[src/rtl/hspi_receiver_pkg.sv]
// Shared types and constants for the HSPI packet receiver.
// CRC helpers are only used when HSPI_RX_CRC_CHECK_EN is defined.
package hspi_receiver_pkg;

   typedef enum logic [2:0] {
      IDLE,
      GRANT,
      HEADER,
      PAYLOAD,
      CRC,
      DONE,
      HOLD
   } state_t;

   localparam int          PAYLOAD_LEN_DEF = 1024;
   localparam logic [25:0] HDR_MAGIC       = 26'h0A5A5A5;
   localparam logic [1:0]  HDR_TAG         = 2'b11;
   localparam logic [31:0] CRC_POLY        = 32'h04C11DB7;
   localparam logic [31:0] CRC_INIT        = 32'hFFFFFFFF;

   function automatic logic [31:0] bitrev32(input logic [31:0] d);
      logic [31:0] r;
      for (int i = 0; i < 32; i++) r[i] = d[31-i];
      return r;
   endfunction

   // MSB-first CRC-32 core step over one 32-bit word
   function automatic logic [31:0] crc32_step(input logic [31:0] c,
                                              input logic [31:0] d);
      logic [31:0] r;
      r = c;
      for (int i = 31; i >= 0; i--)
         r = {r[30:0], 1'b0} ^ ((r[31] ^ d[i]) ? CRC_POLY : 32'h0);
      return r;
   endfunction

endpackage

[src/rtl/crc32_32b.sv]
// Word-wide CRC-32 accumulator; the data word is fed bit-reversed so the
// register holds the reflected-CRC state in non-reflected order.
module crc32_32b
   import hspi_receiver_pkg::*;
(
   input  logic        sys_clk,
   input  logic        sys_rst,
   input  logic        init,
   input  logic        en,
   input  logic [31:0] data,
   output logic [31:0] crc
);

   always_ff @(posedge sys_clk) begin
      if (sys_rst || init) crc <= CRC_INIT;
      else if (en)         crc <= crc32_step(crc, bitrev32(data));
   end

endmodule

[src/rtl/hspi_receiver.sv]
// HSPI packet receiver: header check, payload to FIFO, trailer, CTS hold.
// Define HSPI_RX_CRC_CHECK_EN to build and check the CRC-32 trailer.
module hspi_receiver
   import hspi_receiver_pkg::*;
#(
   parameter int PAYLOAD_LEN = PAYLOAD_LEN_DEF,
   parameter int CTS_HOLD    = 16
) (
   input  logic        sys_clk,
   input  logic        sys_rst,
   input  logic        hrreq,
   output logic        hrrdy,
   input  logic        hrvld,
   input  logic [31:0] hrd,
   output logic        hspi_cts,
   input  logic        fifo_room,
   output logic        fifo_write_en,
   output logic [31:0] fifo_write_data,
   input  logic        fifo_full,
   output logic        pkt_ok,
   output logic        crc_err,
   output logic        hdr_err,
   output logic        seq_err,
   output logic        ovf_err,
   output logic        abort_err,
   output logic [3:0]  rx_seq
);

   state_t      state, state_n;
   logic [9:0]  cnt;
   logic [15:0] hold_cnt;
   logic        first, ovf_seen, err_seen;
   logic        take_hdr, take_pay, take_crc;
   logic        hdr_fail, abort, crc_bad;
   logic        hdr_ok, seq_bad, last_word;
   logic [3:0]  seq_in;

   assign seq_in    = hrd[29:26];
   assign hdr_ok    = (hrd[31:30] == HDR_TAG) && (hrd[25:0] == HDR_MAGIC);
   assign seq_bad   = !first && (seq_in != rx_seq + 4'd1);
   assign last_word = (cnt == 10'(PAYLOAD_LEN - 1));
   assign hrrdy     = (state == GRANT) || (state == HEADER) ||
                      (state == PAYLOAD) || (state == CRC);

`ifdef HSPI_RX_CRC_CHECK_EN
   logic [31:0] crc_q;

   crc32_32b u_crc (
      .sys_clk (sys_clk),
      .sys_rst (sys_rst),
      .init    (state == GRANT),
      .en      (take_hdr || take_pay),
      .data    (hrd),
      .crc     (crc_q)
   );

   assign crc_bad = take_crc && (hrd != ~bitrev32(crc_q));

   always_ff @(posedge sys_clk) begin
      if (sys_rst) crc_err <= 1'b0;
      else         crc_err <= crc_bad;
   end
`else
   assign crc_bad = 1'b0;
   assign crc_err = 1'b0;
`endif

   // A word arriving together with a falling hrreq is consumed before
   // the abort is taken.
   always_comb begin
      state_n  = state;
      take_hdr = 1'b0;
      take_pay = 1'b0;
      take_crc = 1'b0;
      hdr_fail = 1'b0;
      abort    = 1'b0;
      unique case (state)
         IDLE: if (hrreq && fifo_room) state_n = GRANT;
         GRANT: state_n = HEADER;
         HEADER: begin
            if (hrvld) begin
               take_hdr = 1'b1;
               if (!hdr_ok) begin
                  hdr_fail = 1'b1;
                  state_n  = DONE;
               end else if (!hrreq) begin
                  abort   = 1'b1;
                  state_n = DONE;
               end else begin
                  state_n = PAYLOAD;
               end
            end else if (!hrreq) begin
               abort   = 1'b1;
               state_n = DONE;
            end
         end
         PAYLOAD: begin
            take_pay = hrvld;
            if (hrvld && last_word) state_n = CRC;
            if (!hrreq) begin
               abort   = 1'b1;
               state_n = DONE;
            end
         end
         CRC: begin
            if (hrvld) begin
               take_crc = 1'b1;
               state_n  = DONE;
            end else if (!hrreq) begin
               abort   = 1'b1;
               state_n = DONE;
            end
         end
         DONE: state_n = HOLD;
         HOLD: begin
            if (hold_cnt >= 16'(CTS_HOLD - 1) && !hrreq && fifo_room)
               state_n = IDLE;
         end
         default: state_n = IDLE;
      endcase
   end

   always_ff @(posedge sys_clk) begin
      if (sys_rst) begin
         state           <= IDLE;
         cnt             <= '0;
         hold_cnt        <= '0;
         first           <= 1'b1;
         ovf_seen        <= 1'b0;
         err_seen        <= 1'b0;
         rx_seq          <= '0;
         hspi_cts        <= 1'b1;
         fifo_write_en   <= 1'b0;
         fifo_write_data <= '0;
         pkt_ok          <= 1'b0;
         hdr_err         <= 1'b0;
         seq_err         <= 1'b0;
         ovf_err         <= 1'b0;
         abort_err       <= 1'b0;
      end else begin
         state         <= state_n;
         hspi_cts      <= !(state_n == IDLE && fifo_room);
         fifo_write_en <= take_pay && !fifo_full;
         if (take_pay && !fifo_full) fifo_write_data <= hrd;

         if (state == GRANT)  cnt <= '0;
         else if (take_pay)   cnt <= cnt + 10'd1;

         if (state != HOLD)          hold_cnt <= '0;
         else if (hold_cnt != '1)    hold_cnt <= hold_cnt + 16'd1;

         if (take_hdr && hdr_ok) begin
            rx_seq <= seq_in;
            first  <= 1'b0;
         end

         if (state == GRANT)                 ovf_seen <= 1'b0;
         else if (take_pay && fifo_full)     ovf_seen <= 1'b1;

         if (state == GRANT)
            err_seen <= 1'b0;
         else if ((take_hdr && hdr_ok && seq_bad) || (take_pay && fifo_full))
            err_seen <= 1'b1;

         pkt_ok    <= take_crc && !crc_bad && !err_seen;
         hdr_err   <= hdr_fail;
         seq_err   <= take_hdr && hdr_ok && seq_bad;
         ovf_err   <= take_pay && fifo_full && !ovf_seen;
         abort_err <= abort;
      end
   end

endmodule
[config.mk]
export PLATFORM = ihp-sg13g2
export DESIGN_NAME = hspi_receiver
export DESIGN_NICKNAME = d
export VERILOG_FILES = /design/src/rtl/hspi_receiver_pkg.sv /design/src/rtl/crc32_32b.sv /design/src/rtl/hspi_receiver.sv
export SDC_FILE = /design/constraint.sdc
export NUM_CORES = 1
export LEC_CHECK = 0
export BUFFER_PORTS_ARGS = -buffer_cell sg13g2_buf_4
export CORE_MARGIN = 18
export CORE_UTILIZATION = 40
export CTS_BUF_LIST = sg13g2_buf_4 sg13g2_buf_8
export CTS_CLUSTER_DIAMETER = 100
export DETAILED_ROUTE_END_ITERATION = 10
export GPL_ROUTABILITY_DRIVEN = 0
export PLACE_DENSITY = 0.73
export SYNTH_ARGS = -nofsm -noshare
export SYNTH_HDL_FRONTEND = slang
export SYNTH_SLANG_ARGS = --single-unit
[constraint.sdc]
create_clock -name sys_clk -period 2.8 [get_ports sys_clk]
set_input_delay 0.14 -clock sys_clk [delete_from_list [all_inputs] [get_ports sys_clk]]
set_output_delay 0.14 -clock sys_clk [all_outputs]
set_load 0.01 [all_outputs]
==> results of run 1 <==
[critical path: cells and delay by family, from the launching register on]
family,cells,cell delay [ns]
simple gates,4,0.75
buf+inv,2,0.35
flops,1,0.24
compound gates,1,0.06
[through the flow]
stage / std cells / total power [W] / setup slack, ns
detailed placement: 565 / 0.001751 / 1.257
global placement: 565 / 0.001744 / 1.335
global route: 620 / 0.002577 / 1.059
floorplan: 484 / 0.001663 / 1.694
finish: 620 / 0.002483 / 1.249
CTS: 619 / 0.002497 / 1.240
[sequential cells by signal, summed over array words and instances (netlist names)]
signal           flops
ovf_err              1
cnt                 10
first                1
rx_seq               4
hspi_cts             1
pkt_ok               1
hold_cnt            16
seq_err              1
state                3
fifo_write_en        1
err_seen             1
hdr_err              1
ovf_seen             1
fifo_write_data     32
abort_err            1
[cells in the final DEF (no fill, tap or decap), types with 4 or more instances in the layout]
| cell | synthesis | final |
|---|---|---|
| xor2_1 | 9 | 9 |
| nor2_1 | 34 | 34 |
| and2_1 | 12 | 12 |
| a21oi_1 | 44 | 44 |
| nand3b_1 | 4 | 4 |
| buf_8 | 2 | 16 |
| nor4_1 | 4 | 4 |
| nand2_1 | 86 | 86 |
| buf_1 | 8 | 21 |
| xnor2_1 | 9 | 9 |
| nor4_2 | 5 | 5 |
| nor2b_1 | 5 | 5 |
| nor3_1 | 8 | 8 |
| tiehi | 1 | 75 |
| buf_4 | 6 | 82 |
| nand3_1 | 7 | 7 |
| nand4_1 | 10 | 10 |
| dfrbpq_1 | 75 | 75 |
| or2_1 | 5 | 5 |
| a21o_1 | 5 | 5 |
| inv_1 | 7 | 12 |
| o21ai_1 | 13 | 13 |
| nand2b_1 | 18 | 18 |
| or4_1 | 4 | 4 |
| and3_1 | 4 | 4 |
| mux2_1 | 8 | 8 |
| dlygate4sd3_1 | 0 | 33 |
[cells in the mapped netlist (9+ instances only)]
cell type and n:
dfrbpq_1 75, xnor2_1 9, nor2_1 34, o21ai_1 13
nand4_1 10, nand2b_1 18, and2_1 12, nand2_1 86
xor2_1 9, a21oi_1 44
[timing repair]
item | CTS | global route
resized for setup | 0 | 0
setup endpoints to repair | 0 | 0
endpoints found under the hold margin | 32 | 1
hold buffers | 32 | 1
[power groups by stage]
| stage | sequential, W | clock [W] | combinational (W) |
|---|---|---|---|
| floorplan | 0.00151 | 0 | 0.000151 |
| global placement | 0.00152 | 0 | 0.000228 |
| detailed placement | 0.00152 | 0 | 0.000234 |
| CTS | 0.00150 | 0.000732 | 0.000263 |
| global route | 0.00150 | 0.000780 | 0.000293 |
| finish | 0.00150 | 0.000716 | 0.000263 |
[area by class of cell]
type | count | area share, %
clock buffers | 17 | 4.132
clock inverters | 5 | 0.2870
inverters | 7 | 0.4018
multi-input cells | 305 | 30.94
flip-flops and latches | 75 | 38.74
tie cells | 76 | 5.816
repair buffers | 135 | 19.69
[worst paths after layout]
kind | start | to | slack (ns)
worst min register to register | ovf_seen$_SDFFE_PP0P_ | ovf_err$_SDFF_PP0_ | 0.28
worst max-delay path | state[1]$_SDFF_PP0_ | fifo_write_data[27]$_SDFFE_PP0P_ | 1.25
worst min-delay path | fifo_full | ovf_err$_SDFF_PP0_ | 0.03
worst max register to register | state[1]$_SDFF_PP0_ | fifo_write_data[27]$_SDFFE_PP0P_ | 1.25
[per-layer routing]
metal	global-route usage [%]	share of wire (%)	vias to the layer above
Metal4	0.08151	1.9	0
Metal1	-	-	1782
Metal3	9.969	41	41
Metal5	0	0	-
Metal2	18.98	57	1457
[cell families after synthesis]
kind of cell	synth area share [%]
buf+inv	3.998
other cells	0.2104
compound gates	8.784
mux	2.104
simple gates	27.85
xor+xnor	3.788
flops	53.26
==> flow_metrics.tcl, run 1 <==
set metrics [dict create \
    multiInputGateArea_mm2 0.002934 \
    setup_viol 0 \
    max-cap-violations 0 \
    numCtsBuffers 17 \
    whs_path_depth 3 \
    wl_um 13830 \
    comb_power_share_pct 10.6 \
    die_w_um 167.3 \
    power_leakage_nw 523.3 \
    wl_metal2_um 7929 \
    whs_ns 0.02595 \
    vias 3280 \
    rows 34 \
    die_h_um 167.3 \
    synth_seq_cells 75 \
    worstSetupEndpointType "register" \
    crit_path_cell_trace "nand3b_1 > nor2_1 > nand2b_1 > buf_1 > buf_1 > nand2_1 > a21oi_1" \
    dr.pass1.iters 4 \
    cts_tree "done" \
    cp_slowest_cell "nand3b_1" \
    postCtsSetupRepairBufs 0 \
    grt_start_max_net_pins 17 \
    tap_cells 0 \
    post-route-util_pct 56.31 \
    clkLatencyLatePin_ns 0.34 \
    syn_avg_cell_area_um2 16.83 \
    synth.largest_area_cell "dfrbpq_1" \
    sequentialPowerShare_pct 60.5 \
    rsz0062_at_grt "false" \
    max_stage_delay_ns 0.26 \
    grt-ovfl-total 0 \
    sw_frac_of_total_pct 17.22 \
    area_growth_pct 37.48 \
    status "finished with violations" \
    clock_power_share_pct 28.8 \
    netlist.area_leader.share_pct 53.26 \
    die_area_mm2 0.02800 \
    antennaDiodeCount 0 \
    final_period_minus_worst_setup_slack_ns 1.551 \
    synthTopCellsByArea "dfrbpq_1 (53%), nand2_1 (9.0%), a21oi_1 (5.8%), nor2_1 (3.6%), nand2b_1 (2.4%)" \
    final_net_count 655 \
    crit_top_cell "buf_1" \
    antenna_found_initial 0 \
    fmax_mhz 644.6 \
    grt_usage_pct 6.973 \
    crit_required_ns 3.01 \
    wl_per_cell_um 22.31 \
    path_clk_slew_ns 0.03 \
    ys_types 36 \
    root_buffer "buf_4" \
    fill_cells 903 \
    place_area_mm2 0.008526 \
    p_int_w 0.002055 \
    fin_crit_sh_pct 55.41 \
    cp_max_fo 8 \
    final-seq-area_mm2 0.003674 \
    htree_levels 4 \
    core_mm2 0.01684 \
    synthCells 410 \
    powerDensity_mw_per_mm2 261.8 \
    syn-cell-area_mm2 0.006898 \
    io_buffers 81 \
    grt_pass1_wl_um 22130 \
    violations "fanout limit" \
    drc 0 \
    crit_arrival_ns 1.76 \
    relSlewSlack_pct 81.28 \
    p_sw_w 0.0004275 \
    setup_tns_ns 0 \
    dp_hpwl_um 10510 \
    yosysWarningCount 1 \
    min_path_type "in2reg" \
    r2r_cells 7 \
    grt_pass1_vias 3389 \
    viasPerCell 5.290 \
    start_util_pct 40.96 \
    worstSetupPathType "reg2reg" \
    drive_gt1_share_pct 17.58 \
    start_kind "register" \
    clockBufferDepth 2 \
    io_pins 83 \
    synth_top_flop_cell "dfrbpq_1" \
    synth-seq-area-share_pct 53.26 \
    antenna_left 0 \
    postLayoutCellArea_mm2 0.009484 \
    drv_fanout 1 \
    drv_slew 0 \
    worst_pin_slew_ns 0.4693 \
    drtIter0Drc 142 \
    metal3WireLength_um 5638 \
    vdd_drop_max_uv 6087 \
    fin_skew_ns 0.007238 \
    cts.sinks 75 \
    finalHoldViolations 0 \
    metal4_length_um 263 \
]
(Power assumes the default switching activity.)
==> run 2, diff against run 1 <==
PLACE_DENSITY = 0.75   (was 0.73)
clock period = 1.4 ns   (was 2.8 ns; I/O delays follow)
==> run 2 against run 1 <==
  * The flow still finishes with violations (fanout limit)
  * Sequential share of layout area shrank 0.69 points
  * Wire length grew 1.7%
  * First-iteration DRC count shrank 15%
  * Combinational power is 110% higher
==> flow_metrics.tcl, run 2 (synthesis gave the netlist of run 1 again) <==
set metrics [dict create \
    status "finished with violations" \
    violations "fanout limit" \
    antenna_left 0 \
    max_stage_delay_ns 0.37 \
    max-cap-violations 0 \
    clockBufferDepth 2 \
    sw_frac_of_total_pct 17.17 \
    fin_crit_sh_pct 92.16 \
    fmax_mhz 775.1 \
    tap_cells 0 \
    crit_arrival_ns 1.50 \
    cts.sinks 75 \
    crit_required_ns 1.61 \
    cp_slowest_cell "dlygate4sd3_1" \
    final_cell_mix "nand2_1 (85), buf_4 (82), tiehi (75), dfrbpq_1 (74), a21oi_1 (44)" \
    area_growth_pct 40.03 \
    drtIter0Drc 121 \
    min_path_type "in2reg" \
    dr.pass1.iters 4 \
    grt-ovfl-total 0 \
    die_area_mm2 0.02800 \
    finalPower_w 0.004984 \
    wl_um 14070 \
    viasPerCell 5.320 \
    layout.cells.non_filler 635 \
    final_period_minus_worst_setup_slack_ns 1.290 \
    worstSetupPathType "in2reg" \
    die_h_um 167.3 \
    final_net_count 670 \
    setup_tns_ns 0 \
    cts_tree "done" \
    grt_pass1_wl_um 22150 \
    dp.cells 573 \
    relSlewSlack_pct 85.90 \
    grt_pass1_vias 3453 \
    finalHoldViolations 0 \
    numCtsBuffers 17 \
    antennaDiodeCount 0 \
    htree_levels 4 \
    drv_fanout 1 \
    dp_hpwl_um 10840 \
    grt_usage_pct 6.920 \
    crit_path_cell_trace "dlygate4sd3_1 > buf_4 > or2_1 > nor4_2 > nand4_1 > buf_1 > mux2_1 > and2_1" \
    setup_ws_ns 0.1098 \
    top_regs "fifo_write_data (32), hold_cnt (16), cnt (10)" \
    powerDensity_mw_per_mm2 516.0 \
    die_w_um 167.3 \
    p_int_w 0.004128 \
    grt_start_max_net_pins 17 \
    path_depth 8 \
    start_util_pct 40.96 \
    top_register "fifo_write_data" \
    core_mm2 0.01684 \
    wl_per_cell_um 22.15 \
    comb_power_share_pct 11.1 \
    power_leakage_nw 511.3 \
    io_pins 83 \
    mostFrequentLayoutCell "nand2_1" \
    place_ws_ns 0.1340 \
    r2r_cells 6 \
    io_buffers 81 \
    fin_skew_ns 0.003699 \
    critPathBufInv 3 \
    clock_power_share_pct 28.5 \
    p_sw_w 0.0008556 \
    antenna_found_initial 0 \
    vias 3378 \
    drc 0 \
    clkLatencyLatePin_ns 0.33 \
    rows 34 \
    cp_max_fo 7 \
    drv_slew 0 \
    vdd_drop_max_uv 12250 \
    worst_pin_slew_ns 0.3534 \
    setup_viol 0 \
    path_delay_family "buffers and inverters" \
    largest_reg_flops 32 \
    worstSetupEndpointType "register" \
    start_kind "input port" \
    rsz0062_at_grt "false" \
    drive_gt1_share_pct 18.43 \
    path_clk_slew_ns 0.03 \
    whs_path_depth 4 \
    root_buffer "buf_4" \
    sequentialPowerShare_pct 60.4 \
]
run 2: area by class of cell:
cell class	instances	area [um^2]
Clock inverter	5	27.22
Fill cell	907	7181
Sequential cell	75	3676
Multi-Input combinational cell	305	2938
Inverter	7	38.10
Timing Repair Buffer	150	2038
Tie cell	76	551.6
Clock buffer	17	391.9
run 2: path summary, 6_finish.rpt:
path,start,end,slack (ns)
worst min register to register,fifo_write_data[18]$_SDFFE_PP0P_,fifo_write_data[18]$_SDFFE_PP0P_,0.30
worst max-delay path,hrd[14],rx_seq[0]$_SDFFE_PP0P_,0.11
worst min-delay path,hrvld,abort_err$_SDFF_PP0_,0.04
worst max register to register,state[0]$_SDFF_PP0_,ovf_err$_SDFF_PP0_,0.12
run 2: what timing repair did:
item,in CTS,in global routing
setup endpoints to repair,0,8
setup buffers,0,3
gates resized for setup,0,2
hold buffers,37,0
endpoints found under the hold margin,36,0
run 2: worst register-to-register path, stage delays in order, from the launching register on:
cell and delay, ns:
dfrbpq_1 0.24, nand3b_1 0.14, nor2_1 0.10, buf_1 0.12
nand2_2 0.09, nor3_1 0.09, dlygate4sd3_1 0.39
run 2: per-stage QoR:
stage,hold WS [ns],instance area [um^2],utilization (%)
2_1_floorplan,0.1758,7435,-
3_3_place_gp,0.2438,8608,51.11
3_5_place_dp,0.2473,8608,51.11
4_1_cts,0.01691,9631,57.19
5_1_grt,0.01975,9660,57.36
6_report,0.03612,9660,57.36
run 2: per-layer routing:
layer	wire length [um]	vias to the layer above	part of all wire [%]	GRT usage (%)
Metal5	0	-	0	0
Metal4	328	0	2.3	0
Metal3	5791	64	41	10.15
Metal2	7948	1499	56	18.57
Metal1	-	1815	-	-
run 2: power groups by stage:
| stage | logic, W | clock network (W) | registers, W |
|---|---|---|---|
| after detailed placement | 0.000481 | 0 | 0.00303 |
| after global placement | 0.000467 | 0 | 0.00303 |
| final | 0.000555 | 0.00142 | 0.00301 |
| after CTS | 0.000548 | 0.00146 | 0.00300 |
| after floorplan | 0.000302 | 0 | 0.00302 |
| after global routing | 0.000602 | 0.00155 | 0.00301 |
==> run 3, diff against run 2 <==
CELL_PAD_IN_SITES_DETAIL_PLACEMENT = 1   (was unset)
CELL_PAD_IN_SITES_GLOBAL_PLACEMENT = 2   (was unset)
CORE_UTILIZATION = 34   (was 40)
PLACE_DENSITY = 0.77   (was 0.75)
==> run 3 against run 2 <==
  * The flow still finishes with violations (fanout limit)
  * Clock skew grew 0.0010 ns
  * Register-to-register slack is essentially flat
  * Largest power group unchanged
  * Wire length grew 3.1%
  * Global-route usage shrank 0.52 points
  * Critical path depth shrank 2
  * Sequential power is essentially flat
  * Die area grew 14%
==> flow_metrics.tcl, run 3 (synthesis gave the netlist of run 1 again) <==
set metrics [dict create \
    power_leakage_nw 667.8 \
    io_pins 83 \
    start_util_pct 34.72 \
    multiInputGateArea_mm2 0.002934 \
    powerDensity_mw_per_mm2 546.1 \
    p_int_w 0.004093 \
    dr.pass1.iters 4 \
    finalHoldViolations 0 \
    numCtsBuffers 17 \
    htree_levels 4 \
    dp_hpwl_um 11810 \
    rows 37 \
    setup.worst_path.end "hold_cnt[12]$_SDFFE_PP0P_" \
    grt_pass1_wl_um 22900 \
    status "finished with violations" \
    cp_max_fo 6 \
    fmax_mhz 776.5 \
    cts-resized-gates 0 \
    core_mm2 0.01987 \
    cts_tree "done" \
    final-seq-area_mm2 0.003674 \
    start_kind "register" \
    vias 3144 \
    mostFrequentLayoutCell "nand2_1" \
    drv_slew 0 \
    largest_reg_flops 32 \
    root_buffer "buf_8" \
    drv_fanout 1 \
    fill_cells 1391 \
    worst_pin_slew_ns 0.2748 \
    fin_crit_sh_pct 91.99 \
    p_sw_w 0.0008618 \
    wl_per_cell_um 24.26 \
    die_w_um 178.4 \
    antennaDiodeCount 0 \
    clock_power_share_pct 29.6 \
    final_net_count 633 \
    cts.sinks 75 \
    wl_um 14510 \
    grt-ovfl-total 0 \
    max-cap-violations 0 \
    worstSetupPathType "reg2reg" \
    area_growth_pct 31.54 \
    crit_required_ns 1.51 \
    max_stage_delay_ns 0.24 \
    top_register "fifo_write_data" \
    die_area_mm2 0.03184 \
    fin_skew_ns 0.004701 \
    min_path_type "in2reg" \
    drtIter0Drc 165 \
    crit_arrival_ns 1.39 \
    die_h_um 178.4 \
    violations "fanout limit" \
    r2r_slack_ns 0.11 \
    grt_usage_pct 6.403 \
    tap_cells 0 \
    sequentialPowerShare_pct 60.6 \
    dp.cells 575 \
    viasPerCell 5.258 \
    final_period_minus_worst_setup_slack_ns 1.288 \
    worstSetupEndpointType "register" \
    setup_viol 0 \
    antenna_found_initial 0 \
    drc 0 \
    drive_gt1_share_pct 19.23 \
    vdd_drop_max_uv 10010 \
    crit_path_cell_trace "and4_2 > nand4_1 > buf_1 > nor4_1 > xnor2_1 > nor2_1" \
    setup_tns_ns 0 \
    clockBufferDepth 2 \
    crit_start "hold_cnt[2]$_SDFFE_PP0P_" \
    rr_startpoint "hold_cnt[2]$_SDFFE_PP0P_" \
    path_clk_slew_ns 0.03 \
    rr_endpoint "hold_cnt[12]$_SDFFE_PP0P_" \
    io_buffers 81 \
    final_cell_mix "nand2_1 (86), buf_4 (82), dfrbpq_1 (75), tiehi (75), a21oi_1 (44)" \
    clkLatencyLatePin_ns 0.23 \
    cp_slowest_cell "nor4_1" \
    layout.cells.non_filler 598 \
    grt_start_max_net_pins 17 \
    grt_pass1_vias 3470 \
    finalPower_w 0.004956 \
    sw_frac_of_total_pct 17.39 \
    relSlewSlack_pct 89.04 \
    top_regs "fifo_write_data (32), hold_cnt (16), cnt (10)" \
    rsz0062_at_grt "false" \
    r2r_cells 6 \
    antenna_left 0 \
    comb_power_share_pct 9.8 \
]
==> run 3: power groups by stage <==
stage / Clock (W) / Combinational (W) / Sequential, W
3_5_place_dp: 0 / 0.000488 / 0.00303
5_1_grt: 0.00162 / 0.000542 / 0.00300
3_3_place_gp: 0 / 0.000483 / 0.00303
4_1_cts: 0.00152 / 0.000490 / 0.00300
2_1_floorplan: 0 / 0.000302 / 0.00302
6_report: 0.00147 / 0.000486 / 0.00300
==> run 3: layer usage <==
metal | track usage [%] | part of all wire, % | wire [um] | up-vias
Metal5 | 0 | 0 | 0 | -
Metal4 | 0 | 0.45 | 65 | 0
Metal3 | 9.379 | 42 | 6133 | 19
Metal2 | 17.09 | 57 | 8306 | 1389
Metal1 | - | - | - | 1736
==> run 3: timing repair <==
item                      in CTS  in global routing
hold endpoints to repair       0                  1
setup buffers                  0                  0
hold buffers                   0                  1
==> run 3: critical path, delay by kind of cell (launching register included) <==
kind                   cells  cell delay (ns)
AND/OR/NAND/NOR            4             0.68
flip-flops                 1             0.20
buffers and inverters      1             0.15
XOR/XNOR                   1             0.14
==> run 3: area by class of cell <==
type / instances / share of cell area (%)
tie cells: 76 / 6.079
multi-input cells: 305 / 32.33
flip-flops and latches: 75 / 40.49
clock buffers: 17 / 4.419
clock inverters: 5 / 0.2999
repair buffers: 113 / 15.96
inverters: 7 / 0.4199
==> run 3: worst min-delay path by stage <==
| stage | end | depth (start not counted) | slack (ns) | startpoint |
|---|---|---|---|---|
| after floorplan | fifo_write_data[0]$_SDFFE_PP0P_ | 2 | 0.18 | hrd[0] |
| after global placement | fifo_write_data[22]$_SDFFE_PP0P_ | 3 | 0.24 | hrd[22] |
| after detailed placement | fifo_write_data[22]$_SDFFE_PP0P_ | 3 | 0.25 | hrd[22] |
| after CTS | fifo_write_data[22]$_SDFFE_PP0P_ | 3 | 0.001 | hrd[22] |
| after global routing | fifo_write_data[1]$_SDFFE_PP0P_ | 3 | 0.005 | hrd[1] |
| final | fifo_write_data[22]$_SDFFE_PP0P_ | 3 | 0.02 | hrd[22] |
==> run 3: per-stage QoR <==
step	instance area [um^2]	hold WS (ns)	utilization (%)	setup slack [ns]
2_1_floorplan	7435	0.1758	-	0.2937
3_3_place_gp	8629	0.2423	43.43	0.1484
3_5_place_dp	8629	0.2482	43.43	0.1223
4_1_cts	9057	0.001385	45.58	0.1100
5_1_grt	9074	0.005257	45.66	0.01669
6_report	9074	0.01929	45.66	0.1121
